## config.mk

```make
export PLATFORM = asap7
export DESIGN_NAME = bcd_prescale_cnt
export DESIGN_NICKNAME = d
export VERILOG_FILES = /design/src/rtl/bcd_cnt_pkg.sv /design/src/rtl/bcd_digit.sv /design/src/rtl/bcd_prescale_cnt.sv
export SDC_FILE = /design/constraint.sdc
export NUM_CORES = 1
export LEC_CHECK = 0
export ABC_AREA = 1
export BUFFER_PORTS_ARGS = -buffer_cell BUFx2_ASAP7_75t_R
export CAP_MARGIN = 20
export CORE_ASPECT_RATIO = 1.75
export CORE_MARGIN = 1
export CORE_UTILIZATION = 40
export CORNER = TC
export DETAILED_ROUTE_END_ITERATION = 10
export HOLD_SLACK_MARGIN = 10.0
export PLACE_DENSITY = 0.6
export SLEW_MARGIN = 5
export SYNTH_ARGS = -nofsm -noshare
export SYNTH_HDL_FRONTEND = slang
export SYNTH_HIERARCHICAL = 1
export SYNTH_MINIMUM_KEEP_SIZE = 0
export SYNTH_SLANG_ARGS = --single-unit
```

## constraint.sdc

```tcl
# times in ps, capacitances in fF
create_clock -name clk -period 555 [get_ports clk]
set_input_delay 111 -clock clk [delete_from_list [all_inputs] [get_ports clk]]
set_output_delay 111 -clock clk [all_outputs]
set_load 2 [all_outputs]
```

## src/rtl/bcd_cnt_pkg.sv

```systemverilog
// ----------------------------------------------------------------------------
// bcd_cnt_pkg
// Shared definitions for the prescaled BCD counter: digit type, the legal
// digit bounds and a clamp helper that forces a nibble back into 0..9.
// Optional feature macro used by the counter: BCD_CNT_LOAD_EN (parallel load).
// ----------------------------------------------------------------------------
package bcd_cnt_pkg;

    typedef logic [3:0] bcd_digit_t;

    localparam bcd_digit_t BCD_MAX = 4'd9;
    localparam bcd_digit_t BCD_MIN = 4'd0;

    // Any nibble above 9 is not a decimal digit; saturate it to 9.
    function automatic bcd_digit_t bcd_clamp(input bcd_digit_t value);
        bcd_digit_t result;
        if (value > BCD_MAX) begin
            result = BCD_MAX;
        end else begin
            result = value;
        end
        return result;
    endfunction

endpackage

```

## src/rtl/bcd_digit.sv

```systemverilog
// ----------------------------------------------------------------------------
// bcd_digit
// One decimal digit of the counter chain. Steps up or down by one when en_in
// (carry/borrow in) is high, with clear and load taking priority.
// Ports:
//   clk    rising-edge clock
//   rst    asynchronous active-low reset
//   en_in  carry (up) / borrow (down) from the next lower digit or the tick
//   up     direction, 1 = increment, 0 = decrement
//   clr    synchronous clear to 0
//   ld     synchronous load of ld_val (clamped to 9)
//   ld_val load value for this digit
//   digit  registered digit value, always 0..9
//   co     carry/borrow out to the next higher digit (combinational)
// ----------------------------------------------------------------------------
module bcd_digit
    import bcd_cnt_pkg::*;
(
    input  logic       clk,
    input  logic       rst,
    input  logic       en_in,
    input  logic       up,
    input  logic       clr,
    input  logic       ld,
    input  bcd_digit_t ld_val,
    output bcd_digit_t digit,
    output logic       co
);

    bcd_digit_t digit_d;
    bcd_digit_t digit_q;

    // A digit passes the step on only when it is about to wrap in the chosen direction.
    always_comb begin
        if (up) begin
            co = en_in & (digit_q == BCD_MAX);
        end else begin
            co = en_in & (digit_q == BCD_MIN);
        end
    end

    // Next digit value: clear, then load, then a single up/down step.
    always_comb begin
        digit_d = digit_q;
        if (clr) begin
            digit_d = BCD_MIN;
        end else if (ld) begin
            digit_d = bcd_clamp(ld_val);
        end else if (en_in) begin
            if (up) begin
                // >= rather than == keeps the digit decimal even if it were ever corrupted.
                if (digit_q >= BCD_MAX) begin
                    digit_d = BCD_MIN;
                end else begin
                    digit_d = digit_q + 4'd1;
                end
            end else begin
                if (digit_q == BCD_MIN) begin
                    digit_d = BCD_MAX;
                end else if (digit_q > BCD_MAX) begin
                    digit_d = BCD_MAX;
                end else begin
                    digit_d = digit_q - 4'd1;
                end
            end
        end else begin
            digit_d = digit_q;
        end
    end

    // Digit register.
    always_ff @(posedge clk or negedge rst) begin
        if (!rst) begin
            digit_q <= BCD_MIN;
        end else begin
            digit_q <= digit_d;
        end
    end

    assign digit = digit_q;

endmodule

```

## src/rtl/bcd_prescale_cnt.sv

```systemverilog
// ----------------------------------------------------------------------------
// bcd_prescale_cnt
// Multi-digit BCD up/down counter that advances once every PRESCALE enabled
// clocks, wrapping at 99..9 / 0 and flagging the wrap on carry.
// Optional feature: define BCD_CNT_LOAD_EN to add the load/load_val ports
// (synchronous parallel load, each digit clamped to 9).
// Parameters:
//   PRESCALE  enabled clocks per count step (1..65536)
//   DIGITS    number of BCD digits (1..8)
// Ports:
//   clk       rising-edge clock
//   rst       asynchronous active-low reset
//   en        count enable; prescaler and digits hold when low
//   clr       synchronous clear of prescaler and digits (highest priority)
//   up        direction, 1 = increment, 0 = decrement
//   load      synchronous load (BCD_CNT_LOAD_EN only)
//   load_val  BCD load value, digit 0 in [3:0] (BCD_CNT_LOAD_EN only)
//   out       current BCD value, digit 0 in [3:0]
//   tick      high in a cycle whose closing edge performs a count step
//   carry     high in a step cycle in which the whole value wraps
// ----------------------------------------------------------------------------
module bcd_prescale_cnt
    import bcd_cnt_pkg::*;
#(
    parameter int PRESCALE = 100,
    parameter int DIGITS   = 2
) (
    input  logic                clk,
    input  logic                rst,
    input  logic                en,
    input  logic                clr,
    input  logic                up,
`ifdef BCD_CNT_LOAD_EN
    input  logic                load,
    input  logic [4*DIGITS-1:0] load_val,
`endif
    output logic [4*DIGITS-1:0] out,
    output logic                tick,
    output logic                carry
);

    localparam int PW = (PRESCALE > 1) ? $clog2(PRESCALE) : 1;
    localparam logic [PW-1:0] PRESC_LAST = PW'(PRESCALE - 1);
    localparam logic [PW-1:0] PRESC_ONE  = PW'(1);

    logic                load_s;
    logic [4*DIGITS-1:0] load_val_s;
    logic                step_s;
    logic [DIGITS:0]     chain_s;
    logic [PW-1:0]       presc_d;
    logic [PW-1:0]       presc_q;

`ifdef BCD_CNT_LOAD_EN
    assign load_s     = load;
    assign load_val_s = load_val;
`else
    assign load_s     = 1'b0;
    assign load_val_s = '0;
`endif

    // A step needs enable and a full prescale period, and never happens under clr/load.
    assign step_s = en & (presc_q == PRESC_LAST) & ~clr & ~load_s;

    // Prescaler next value; with PRESCALE=1 every branch yields 0 so the register is constant.
    always_comb begin
        presc_d = presc_q;
        if (clr || load_s) begin
            presc_d = '0;
        end else if (step_s) begin
            presc_d = '0;
        end else if (en) begin
            presc_d = presc_q + PRESC_ONE;
        end else begin
            presc_d = presc_q;
        end
    end

    // Prescaler register.
    always_ff @(posedge clk or negedge rst) begin
        if (!rst) begin
            presc_q <= '0;
        end else begin
            presc_q <= presc_d;
        end
    end

    // The step enters digit 0; each digit's carry/borrow enables the next one up.
    assign chain_s[0] = step_s;

    for (genvar g = 0; g < DIGITS; g++) begin : g_digit
        bcd_digit u_digit (
            .clk    (clk),
            .rst    (rst),
            .en_in  (chain_s[g]),
            .up     (up),
            .clr    (clr),
            .ld     (load_s),
            .ld_val (load_val_s[4*g +: 4]),
            .digit  (out[4*g +: 4]),
            .co     (chain_s[g+1])
        );
    end

    assign tick  = step_s;
    // Carry out of the top digit already implies step & every digit at its limit.
    assign carry = chain_s[DIGITS];

endmodule

```

Word-level counts from Yosys, hierarchy flattened --
Cells that the tools add are included.
Storage, ports and cells: ROM bits 0, bits in latches 0, memories kept 0, word-level logic and storage cells 44, RAM bits 0, input port bits 5, register bits 15, output and inout port bits 10
Operators by class: divide/modulo/power cells 0, magnitude comparators 4, shift operators 0, reductions and logical operators 5, muxes and demuxes 17, equality and inequality tests 3, multiply operators 0, bitwise gates (word level) 7, add/sub/neg operators 5
Operators with widths (number):
- 4-bit two-way mux | 12
- 7-bit two-way mux | 3
- 4-bit by 1-bit adder with 4-bit output, second input constant | 2
- 4-bit equality test, second input constant | 2
- 4-bit greater-or-equal comparator, second input constant | 2
- 4-bit > comparator, second input constant | 2
- 4-bit logical NOT | 2
- 4-bit by 1-bit subtractor with 4-bit output, second input constant | 2
- 7-bit by 1-bit adder with 7-bit output, second input constant | 1
- 7-bit equality test, second input constant | 1
- 1-bit AND | 6
- 2-bit nonzero test | 2
- 3-bit nonzero test | 1
- 1-bit two-way mux | 2
- 1-bit inverter | 1

Logic depth before layout (Yosys ltp) --
Gate-level depths: netlist (run 1).
depth after elaboration 7, gate-level depth with buffers 10, mapped depth without buffers 10

Cells and area by module --
The synthesis (run 1) kept the hierarchy.
Modules (own cells, without submodules):
- bcd_digit | times used 2, area an instance 7.217 µm², seq. area each 1.516 µm², cells each 67
- bcd_prescale_cnt | times used 1, area an instance 6.794 µm², seq. area each 2.654 µm², cells each 52

Least setup slack after synthesis (run 1) --
No wires, ideal clock.
path type input port to output port, start in clr, end out carry, setup slack 181.2 ps, path buffers 0, required time 444.0 ps, stages 8, arrival 262.8 ps, path through INVx4 > AND2x4 > NAND3x1 > NOR2x1 > OA21x2 > OA21x2 > OA21x2 > OA21x2
Between the ends: word-level cells in the longest chain between the ends 6, elaborated cells on any way between the ends 8, classes of those cells mux (2); bitwise (6)
Ends and longest elaborated chain:
- start, declared | RTL line bcd_prescale_cnt.sv:31 | input logic clr,
- 1-bit inverter (*) | RTL line bcd_prescale_cnt.sv:62 | assign step_s = en & (presc_q == PRESC_LAST) & ~clr & ~load_s;
- 1-bit AND (*) | RTL line bcd_prescale_cnt.sv:62
- net tick | RTL line bcd_prescale_cnt.sv:38 | output logic tick,
- 1-bit AND (on tied branches) | RTL line bcd_digit.sv:38, bcd_digit.sv:36
- 1-bit two-way mux (*) | RTL line bcd_digit.sv:35 | if (up) begin
- net chain_s[1] | RTL line bcd_prescale_cnt.sv:49 | logic [DIGITS:0] chain_s;
- 1-bit AND (on tied branches) | RTL line bcd_digit.sv:38, bcd_digit.sv:36
- 1-bit two-way mux (*) | RTL line bcd_digit.sv:35
- end, declared | RTL line bcd_prescale_cnt.sv:39 | output logic carry
The timed path passes the listed nets; every way through them passes the cells marked *.

Worst setup path after layout (run 1) --
start in clr, end out carry
Between the ends: word-level cells in the longest chain between the ends 6, elaborated cells on any way between the ends 8, classes of those cells mux (2); bitwise (6)
Ends and longest elaborated chain (RTL line):
- 1-bit inverter (*) | bcd_prescale_cnt.sv:62
- 1-bit AND (*) | bcd_prescale_cnt.sv:62
- 1-bit AND (on tied branches) | bcd_digit.sv:38, bcd_digit.sv:36
- 1-bit two-way mux (*) | bcd_digit.sv:35
- net chain_s[1] | bcd_prescale_cnt.sv:49
- 1-bit AND (on tied branches) | bcd_digit.sv:38, bcd_digit.sv:36
- 1-bit two-way mux (*) | bcd_digit.sv:35
Marks and branches as above.

==> metrics.md, run 1 <==
| Metric | Value |
|---|---|
| Routability cong. | 0.536 |
| Num Clock Sinks | 15 |
| Syn Area/Cell | between 0.1 and 0.15 sq um |
| Max FO, Critical Path | 7 |
| Post-route design area | ~26 sq um |
| Clock Power Share | a little over a quarter |
| Clock root buffer | BUFx2 |
| ANT nets after route | 0 |
| Die Width | between 7 and 8 um |
| I/O pin count | 15 |
| Largest net degree at the start of global routing | 16 |
| Via density per instance | just under 5 |
| Mapped Area | between 20 and 25 sq um |
| RSZ-0062 raised after global routing | false |
| Die Y | 11.6 um |
| Library cells used by synthesis | 24 |
| Placed insts | ~300 |
| Worst vdd ir | between 0.001 and 0.0015 V |
| Clock skew | roughly 4 ps |
| Power Density | 3460 mW/mm^2 |
| Number of global-route vias before repair | roughly 1.5k |
| Final Hold Viols | 0 |
| CTS tree | built |
| # setup viols final | 0 |
| Layout Utilization | about half |
| Max Freq | 2.33 GHz |
| Critical path class | in -> out |
| Starting Density | 41.2% |
| Cell with the most instances after synthesis | NAND2x1 |
| Die Area | 87.3 sq um |
| Layout Cells excl Fill | 299 |
| Sequential share of power | 33.7% |
| TritonRoute pass-1 iters | 2 |
| Htree depth | 1 |
| Clock Latency Late Sink | roughly 45 ps |
| Vias | between 1k and 1.5k |
| Share of total power in combinational logic | about 40% |
| Synth area leader | DFFASRHQNx1 |
| Top_reg_cell synth | DFFASRHQNx1 |
| Sw Pwr | ~37 uW |
| Hold_ws | about 67 ps |
| Switching Fraction | about two fifths |
| Hpwl dp | 296 um |
| First-pass GRT wire length | between 500 and 600 um |
| Filler cells | 316 |
| DR WL M4 | about 11 um |
| Max-slew violations | 0 |
| Setup TNS | 0 ps |
| Slew headroom | between 70% and 80% |
| Internal | about 52 uW |
| Crit end category | primary output |
| Starting DRT DRC Count | 26 |
| Status | finished, final reports clean |
| Post-CTS setup buffers | 0 |
| Port Buf Inserts | 14 |
| Post-DR wirelength/cell | 1.14 um |
| Worst flop-to-flop path startpoint | presc_q[4]$_DFFE_PN0P_ |
| Highest routed layer | M5 |
| Gr usage total | just under 5% |
| Wirelength, routed | between 300 and 400 um |
| Final #Nets | ~240 |
| TritonCTS Buffers | 3 |
| CTS clk-pin slew, worst paths | 29 ps |
| Area after DPL | roughly 25 sq um |
| Post-synth top cells | NAND2x1 (33), INVx1 (25), OAI21x1 (18), NOR2x1 (16), DFFASRHQNx1 (15) |
| Max Cap Viol | 0 |
| Share of cells above drive strength 1 | a little under a quarter |
| CP required | 444 ps |
| Core Box Area | a little over 50 sq um |
| Largest cells by area after synthesis | DFFASRHQNx1 (27%), NAND2x1 (14%), OAI21x1 (9.9%) |
| Share of the synthesized area in the top cell type | ~27% |
| Crit. Startpoint | clr |
| Remaining Overflow, GRT | 0 |
| Startpoint types | input port |
| DRC viols | 0 |
| Hold WC Path Type | in -> async |
| M2 wire length | roughly 120 um |
| CTS Buffer Depth | 2 |
| M3 wire len | approximately 200 um |
| # rows | 35 |
| YS warnings | 34 |
| Slew @ Worst Pin | 69.2 ps |
| Area Growth Syn to Fin | 21.2% |
| Antenna diodes | 0 |
| Register area share after synthesis | 26.8% |
| Post-synthesis register bit count | 15 |
| Fin crit period | about 430 ps |
| # hold bufs at CTS | 0 |
| Crit path DAT | 318 ps |
| Period utilization | a little under 80% |
| Leakage | about 0.018 uW |
| Cts repair resizes | 0 |
| Synth async-reset ratio | 100% |
| Synthesized netlist cell count | 186 |
## cells in the final DEF, fill, tap and decap left out
| cell | count |
|---|---|
| AND2x2 | 5 |
| AND2x4 | 1 |
| AND3x1 | 7 |
| AO21x1 | 9 |
| AOI21x1 | 9 |
| BUFx10 | 1 |
| BUFx2 | 17 |
| DFFASRHQNx1 | 15 |
| INVx1 | 25 |
| INVx2 | 6 |
| INVx3 | 2 |
| INVx4 | 3 |
| NAND2x1 | 33 |
| NAND3x1 | 4 |
| NOR2x1 | 16 |
| NOR2x2 | 5 |
| NOR3x1 | 2 |
| OA211x2 | 2 |
| OA21x2 | 8 |
| OAI21x1 | 18 |
| OR3x1 | 6 |
| TIEHIx1 | 15 |
| TIELOx1 | 16 |
| XOR2x1 | 1 |
| XOR2x2 | 3 |
## stage by stage
step           power [uW]  worst slack (ps)
6_report             89.1               126
4_1_cts              89.9               125
5_1_grt              92.6               118
3_5_place_dp         66.2               125
2_1_floorplan        60.8               181
3_3_place_gp         66.3               128
## final cells by class
| cell class | count | area, sq um | area share [%] |
|---|---|---|---|
| flip-flops and latches | 15 | 5.69 | 22.1 |
| multi-input cells | 129 | 13.3 | 51.9 |
| tie cells | 31 | 1.36 | 5.27 |
| inverters | 36 | 1.85 | 7.20 |
| clock buffers | 4 | 0.423 | 1.64 |
| repair buffers | 14 | 1.02 | 3.97 |
| well taps | 70 | 2.04 | 7.94 |
## path summary, 6_finish.rpt
check | endpoint | slack, ps | cells past startpoint
worst max register to register | g_digit[1].u_digit/digit[3]$_DFFE_PN0P_ | 257 | 9
worst max-delay path | carry | 126 | 10
worst min register to register | presc_q[4]$_DFFE_PN0P_ | 77 | 2
min in group clk | presc_q[4]$_DFFE_PN0P_ | 77 | 2
worst min-delay path | g_digit[1].u_digit/digit[1]$_DFFE_PN0P_ | 67 | 1
max in group asynchronous | g_digit[0].u_digit/digit[0]$_DFFE_PN0P_ | 469 | 1
## critical path: stages
cell and delay (ps):
BUFx2 28, INVx4 16, AND2x4 22, NAND3x1 12
NOR2x1 19, OA21x2 24, OA21x2 23, OA21x2 21
OA21x2 20, BUFx2 20
## metal layers
layer | vias to the layer above | track usage (%)
M4 | 8 | 0.837
M1 | 635 | -
M7 | - | 0
M2 | 765 | 8.89
M3 | 33 | 12.2
M6 | 0 | 0
M5 | 0 | 1.59
## cell families after synthesis
kind of cell | Yosys count | synth area share, %
DFF | 15 | 26.8
other | 4 | 0.824
and+or+nand+nor | 79 | 36.3
xor gates and xnor gates | 4 | 3.09
AOI/OAI and AO/OA | 46 | 23.5
buffers and inverters | 38 | 9.55
## power by group through the flow
| stage | registers (uW) | clock network (uW) | logic [uW] |
|---|---|---|---|
| 6_report | 30.0 | 23.7 | 35.3 |
| 4_1_cts | 30.1 | 24.3 | 35.5 |
| 5_1_grt | 30.4 | 24.9 | 37.4 |
| 3_5_place_dp | 30.7 | 0 | 35.5 |
| 2_1_floorplan | 30.3 | 0 | 30.5 |
| 3_3_place_gp | 30.8 | 0 | 35.6 |
## flip-flops by register name (all words and copies together) (netlist names)
name,flops
g_digit.u_digit/digit,8
presc_q,7
(Power assumes the default switching activity.)
==> run 2: changes to the inputs <==
--- a/config.mk
+++ b/config.mk
@@ -5,7 +5,7 @@
 export SDC_FILE = /design/constraint.sdc
 export NUM_CORES = 1
 export LEC_CHECK = 0
-export ABC_AREA = 1
+export ABC_AREA = 0
 export BUFFER_PORTS_ARGS = -buffer_cell BUFx2_ASAP7_75t_R
 export CAP_MARGIN = 20
 export CORE_ASPECT_RATIO = 1.75
==> constraint.sdc (replaced) <==
# times in ps, capacitances in fF
create_clock -name clk -period 420 [get_ports clk]
set_input_delay 84 -clock clk [delete_from_list [all_inputs] [get_ports clk]]
set_output_delay 84 -clock clk [all_outputs]
set_load 2 [all_outputs]
==> run 2 against run 1 <==
Worst setup slack lost 120 ps. Global-route usage grew 1.4 points. Clock skew fell by 0.59 ps. Register-to-register slack got worse by 170 ps. Hold slack worse by 28 ps. Final cell count grew 3.7%. Critical path depth decreased by 2. Die area grew 3.5%. Clock power increased by 3%. Flip-flop and latch count is the same. Critical endpoint unchanged. Highest routed layer unchanged.
==> metrics.md, run 2 <==
| Metric | Value |
|---|---|
| Register area share after synthesis | 25.6% (-1.2 points) |
| Max-slew violations | 0 (unchanged) |
| Clock skew | 3.51 ps (-0.586 ps) |
| Crit end category | primary output |
| Max FO, Critical Path | 5 (-2) |
| Buffers & Inverters on Critical Path | 1 (-2) |
| Synth area leader | DFFASRHQNx1 |
| YS warnings | 34 (unchanged) |
| Filler cells | 315 (-0.32%) |
| Largest cells by area after synthesis | DFFASRHQNx1 (26%), AND3x1 (7.1%), OA211x2 (5.8%) |
| CP max stage delay | 64 ps (+36 ps) |
| Final Hold Viols | 0 (unchanged) |
| CTS tree | built |
| Sequential cell area | 5.69 sq um (unchanged) |
| TritonCTS Buffers | 3 (unchanged) |
| Crit path DAT | 326 ps (+9 ps) |
| Worst vdd ir | 0.00153 V (+13%) |
| Most common cell after layout, fill and taps aside | TIELOx1 |
| Largest net degree at the start of global routing | 16 (unchanged) |
| Share of cells above drive strength 1 | 34.0% (+11 points) |
| First-pass GRT wire length | 746 um (+30%) |
| Slowest stage cell, crit path | DFFASRHQNx1 |
| Hold WC Path Type | in -> async |
| Htree depth | 1 (unchanged) |
| # setup viols final | 0 (unchanged) |
| Post-synth top cells | AND3x1 (18), INVx1 (18), DFFASRHQNx1 (15), AO21x1 (11), OA211x2 (11) |
| Setup TNS | 0 ps (unchanged) |
| Antenna diodes | 0 (unchanged) |
| Startpoint types | register |
| DRC viols | 0 (unchanged) |
| Starting Density | 41.0% (-0.14 points) |
| Critical path class | reg -> out |
| Area Growth Syn to Fin | 22.7% |
| Number of global-route vias before repair | 1652 (+13%) |
| CP top delay family | simple AND/OR/NAND/NOR gates |
| Clock root buffer | BUFx2 |
| I/O pin count | 15 (unchanged) |
| Slew headroom | 72.4% (-6.0 points) |
| Critical path, cell by cell | AND2x2 > AND5x2 > AND3x4 > AND3x1 > OA21x2 > AND3x1 > OA21x2 > BUFx3 |
| Die Area | 90.4 sq um (+3.5%) |
| Core Box Area | 54.1 sq um (+4.9%) |
| Synth async-reset ratio | 100% (unchanged) |
| Post-DR wirelength/cell | 1.46 um (+28%) |
| M3 wire len | 262 um (+34%) |
| Max reg flops | 8 (unchanged) |
| Max Cap Viol | 0 (unchanged) |
| Die Width | 7.63 um (+1.7%) |
| # hold bufs at CTS | 0 (unchanged) |
| Library cells used by synthesis | 36 (+50%) |
| Num Clock Sinks | 15 (unchanged) |
| Starting DRT DRC Count | 24 (-7.7%) |
| Highest routed layer | M5 |
| Share of the synthesized area in the top cell type | 25.6% (-1.2 points) |
| DR WL M4 | 21 um (+91%) |
| CTS clk-pin slew, worst paths | 29 ps (about the same) |
| # rows | 36 (+2.9%) |
| Period utilization | between 90 and 100% |
| Remaining Overflow, GRT | 0 (unchanged) |
| TritonRoute pass-1 iters | 2 (unchanged) |
| Hpwl dp | 344 um (+16%) |
| RSZ-0062 raised after global routing | true |
| Top_reg_cell synth | DFFASRHQNx1 |
| Clock Latency Late Sink | 45 ps (about the same) |
| Port Buf Inserts | 14 (unchanged) |
| Syn Area/Cell | 0.125 sq um (+9.9%) |
| Reg2reg setup slack | 88 ps (-169 ps) |
| Power Total | 86.8 uW (-2.6%) |
| Synthesized netlist cell count | 177 (-4.8%) |
| Max Freq | between 2 and 2.5 GHz |
| M2 wire length | 153 um (+23%) |
| Leakage | 0.0203 uW (+13%) |
| Multi-input gate area | 13.4 sq um (+0.66%) |
| CP required | 336 ps (-108 ps) |
| Slew @ Worst Pin | 88.4 ps (+19.3 ps) |
| Mapped Area | 22.2 sq um (+4.5%) |
| Routability cong. | 0.509 (-5.1%) |
| Via density per instance | 5.67 (+18%) |
| Die Y | 11.9 um (+1.9%) |
| Gr usage total | 6.34% (+1.4 points) |
| Status | finished, final reports clean |
| ANT nets after route | 0 (unchanged) |
| Power Density | 3190 mW/mm^2 (-8.0%) |
| CTS Buffer Depth | 2 (unchanged) |
| Final #Nets | 244 (+3.8%) |
| Fin crit period | between 400 and 500 ps |
| Post-synthesis register bit count | 15 (unchanged) |
| Vias | 1759 (+22%) |
| Most frequent cells in the layout | TIELOx1 (30), INVx1 (18), AND3x1 (18), BUFx2 (17), BUFx3 (17) |
| Wirelength, routed | 453 um (+33%) |
run 2: power breakdown:
group	internal (uW)	switching (uW)
combinational	14.4	15.6
sequential	28.2	4.19
clock	9.72	14.7
run 2: cells by family after synthesis:
family                 count (synthesis)  synth area share (%)
AO/OA/AOI/OAI                         46                  26.3
AND/OR/NAND/NOR                       68                  30.0
other                                  4                 0.788
flip-flops                            15                  25.6
buffers and inverters                 39                  13.5
XOR/XNOR                               5                  3.75
run 2: cell type report:
type	count	share of cell area, %
sequential	15	20.9
clock buffer	4	1.07
tie	45	7.23
timing repair buffer	30	8.94
multi-input combinational	119	49.3
inverter	25	4.82
tap	72	7.71
run 2: layer usage:
metal  vias up  global-route usage, %
M7           -                      0
M6           0                      0
M5           0                   2.42
M4          13                   1.01
M3          63                   15.0
M2         977                   11.9
M1         706                      -
run 2: final timing paths:
kind                                   startpoint                                      end  cells past startpoint
setup / recovery           presc_q[2]$_DFFE_PN0P_                                    carry                      8
hold / removal                                rst                   presc_q[6]$_DFFE_PN0P_                      1
setup reg to reg           presc_q[2]$_DFFE_PN0P_  g_digit[1].u_digit/digit[0]$_DFFE_PN0P_                     10
hold reg to reg            presc_q[6]$_DFFE_PN0P_                   presc_q[6]$_DFFE_PN0P_                      1
max in group asynchronous                     rst  g_digit[1].u_digit/digit[1]$_DFFE_PN0P_                      1
min in group clk                              clr                   presc_q[2]$_DFFE_PN0P_                      2
run 2: timing repair:
action | 4_1_cts | 5_1_grt
setup buffers | 3 | 4
setup endpoints to repair | 1 | 1
gates cloned | 0 | 0
pin swaps | 1 | 3
resized for setup | 1 | 1
endpoints found under the hold margin | 0 | 0
run 2: per-stage QoR:
stage	setup WS, ps	util [%]	hold WS (ps)	std cells	instance area, sq um
floorplan	30.9	-	62.8	218	24.0
global placement	29.0	48.5	83.7	299	26.2
detailed placement	27.3	48.5	85.0	299	26.2
CTS	3.09	49.7	41.0	306	26.9
global route	-1.04	50.4	39.7	310	27.2
finish	9.52	50.4	39.5	310	27.2
==> run 3: changes to the inputs <==
--- a/config.mk
+++ b/config.mk
@@ -15,6 +15,7 @@
 export DETAILED_ROUTE_END_ITERATION = 10
 export HOLD_SLACK_MARGIN = 10.0
 export PLACE_DENSITY = 0.6
+export RECOVER_POWER = 50
 export SLEW_MARGIN = 5
 export SYNTH_ARGS = -nofsm -noshare
 export SYNTH_HDL_FRONTEND = slang
==> run 3 against run 2 <==
Critical path depth unchanged. Sequential power barely moved. Clock skew increased by 0.054 ps. Power shrank 0.48%. Critical path type unchanged. Die area did not move. First-iteration DRC count is 13% lower. Critical endpoint unchanged. Global-route usage did not move. Largest cell class unchanged. Via count is 0.63% lower. Combinational power shrank 1%. Maximum frequency about the same. Sequential share of layout area up 0.090 points. Routed wire length did not move.
==> metrics.md, run 3 (synthesis gave the netlist of run 2 again) <==
| Metric | Value |
|---|---|
| # setup viols final | 0 (unchanged) |
| Area after DPL | 26.2 sq um (unchanged) |
| Most frequent cells in the layout | TIELOx1 (30), BUFx2 (19), INVx1 (18), AND3x1 (18) |
| CTS clk-pin slew, worst paths | 29 ps (about the same) |
| Leakage | 0.0199 uW (-1.6%) |
| Largest net degree at the start of global routing | 16 (unchanged) |
| Core Box Area | 54.1 sq um (unchanged) |
| Sequential share of power | 37.5% (+0.2 points) |
| Critical path class | reg -> out |
| Post-DR wirelength/cell | 1.46 um (unchanged) |
| Routability cong. | 0.509 (unchanged) |
| Most common cell after layout, fill and taps aside | TIELOx1 |
| Wirelength, routed | 453 um (unchanged) |
| CTS Buffer Depth | 2 (unchanged) |
| TritonCTS Buffers | 3 (unchanged) |
| Via density per instance | 5.64 (-0.63%) |
| Hold_ws | 39.5 ps (-0.00860 ps) |
| ANT nets after route | 0 (unchanged) |
| CP required | 336 ps (about the same) |
| Highest routed layer | M5 |
| Antenna diodes | 0 (unchanged) |
| Clock Power Share | 28.2% (about the same) |
| Share of total power in combinational logic | 34.3% (-0.3 points) |
| CP max stage delay | 64 ps (about the same) |
| Post-route design area | 27.1 sq um (-0.43%) |
| Power Density | 3190 mW/mm^2 (about the same) |
| Port Buf Inserts | 14 (unchanged) |
| Fin crit period | 410 ps (-0.157 ps) |
| Max FO, Critical Path | 5 (unchanged) |
| Area Growth Syn to Fin | 22.1% |
| Max Freq | 2.44 GHz (about the same) |
| TritonRoute pass-1 iters | 2 (unchanged) |
| Setup TNS | 0 ps (unchanged) |
| Slew headroom | 72.4% (about the same) |
| First-pass GRT wire length | 746 um (unchanged) |
| Starting Density | 41.0% (unchanged) |
| Max-slew violations | 0 (unchanged) |
| Number of global-route vias before repair | 1652 (unchanged) |
| Clock skew | 3.56 ps (+0.0537 ps) |
| Clock root buffer | BUFx2 |
| Max Cap Viol | 0 (unchanged) |
| Reg2reg setup slack | 88 ps (about the same) |
| Final Hold Viols | 0 (unchanged) |
| RSZ-0062 raised after global routing | true |
| Remaining Overflow, GRT | 0 (unchanged) |
| Gr usage total | 6.34% (unchanged) |
| Status | finished, final reports clean |
| Startpoint types | register |
| # rows | 36 (unchanged) |
| M2 wire length | 152 um (-0.65%) |
| Worst flop-to-flop path startpoint | presc_q[2]$_DFFE_PN0P_ |
| Slew @ Worst Pin | 88.4 ps (-0.000122 ps) |
| Reg2reg path depth | 10 (unchanged) |
| Filler cells | 316 (+0.32%) |
| Worst vdd ir | 0.00153 V (-0.17%) |
| DR WL M4 | 21 um (unchanged) |
| Die Area | 90.4 sq um (unchanged) |
| M3 wire len | 263 um (+0.38%) |
| Slowest stage cell, crit path | DFFASRHQNx1 |
| CTS tree | built |
| Die Y | 11.9 um (unchanged) |
| Internal | 52.1 uW (-0.49%) |
| DRC viols | 0 (unchanged) |
| Hpwl dp | 344 um (unchanged) |
| Htree depth | 1 (unchanged) |
| Critical path, cell by cell | AND2x2 > AND5x2 > AND3x4 > AND3x1 > OA21x2 > AND3x1 > OA21x2 > BUFx3 |
| Share of cells above drive strength 1 | 34.0% (unchanged) |
| Period utilization | 97.7% (about the same) |
| Clock Latency Late Sink | 45 ps (about the same) |
| Hold WC Path Type | in -> async |
| Crit path DAT | 326 ps (about the same) |
| Switching Fraction | 39.7% (about the same) |
| Reg2reg end | g_digit[1].u_digit/digit[0]$_DFFE_PN0P_ |
| Power Total | 86.3 uW (-0.48%) |
| I/O pin count | 15 (unchanged) |
| Final #Nets | 244 (unchanged) |
| Num Clock Sinks | 15 (unchanged) |
| Max reg flops | 8 (unchanged) |
| Starting DRT DRC Count | 21 (-13%) |
| Die Width | 7.63 um (unchanged) |
| Vias | 1748 (-0.63%) |
| Sw Pwr | 34.3 uW (-0.46%) |
| Crit end category | primary output |
| Setup slack at placement | 27.3 ps (unchanged) |
| Setup slack after layout | 9.68 ps (+0.157 ps) |
run 3: changes by cell type in the layout (fill, tap and decap cells not counted):
| cell | change |
|---|---|
| BUFx2 | +2 |
| OR2x2 | +1 |
| BUFx3 | -2 |
| OR2x6 | -1 |
run 3: worst max-delay path, delay by kind of cell, from the launching register on:
family / cells / cell delay [ps]
simple gates: 5 / 152
flops: 1 / 64
compound gates: 2 / 46
buf+inv: 1 / 18
run 3: final cells by class:
cell class,count,area (sq um),share of cell area (%)
multi-input cells,119,13.3,49.2
flip-flops and latches,15,5.69,21.0
repair buffers,30,2.41,8.88
well taps,72,2.10,7.75
tie cells,45,1.97,7.26
inverters,25,1.31,4.84
clock buffers,4,0.292,1.08
run 3: how the worst max path moves through the flow:
stage                                 startpoint    end  slack, ps  depth (start not counted)
after floorplan           presc_q[0]$_DFFE_PN0P_  carry         31                          7
after CTS                 presc_q[3]$_DFFE_PN0P_  carry          3                          8
after detailed placement                      en  carry         27                          8
after global routing      presc_q[2]$_DFFE_PN0P_  carry         -1                          8
final                     presc_q[2]$_DFFE_PN0P_  carry         10                          8
after global placement                        en  carry         29                          8
run 3: what timing repair did:
item                                    CTS  global route
pin swaps                                 1             3
resized for setup                         1             1
setup buffers                             3             4
hold buffers                              0             0
endpoints found under the setup margin    1             1
run 3: through the flow:
step           instances  utilization, %
2_1_floorplan        218               -
3_3_place_gp         299            48.5
3_5_place_dp         299            48.5
4_1_cts              306            49.7
5_1_grt              310            50.1
6_report             310            50.1
run 3: power by group through the flow:
stage	sequential [uW]	combinational [uW]	clock (uW)
after CTS	32.3	29.7	24.7
after global routing	32.6	31.5	26.1
after detailed placement	33.3	29.0	0
final	32.3	29.6	24.4
after global placement	33.4	29.0	0
after floorplan	30.3	29.1	0
run 3: routing by layer:
layer  GRT usage [%]  up-vias
M1                 -      706
M2              11.9      963
M3              15.0       66
M4              1.01       13
M5              2.42        0
M6                 0        0
M7                 0        -
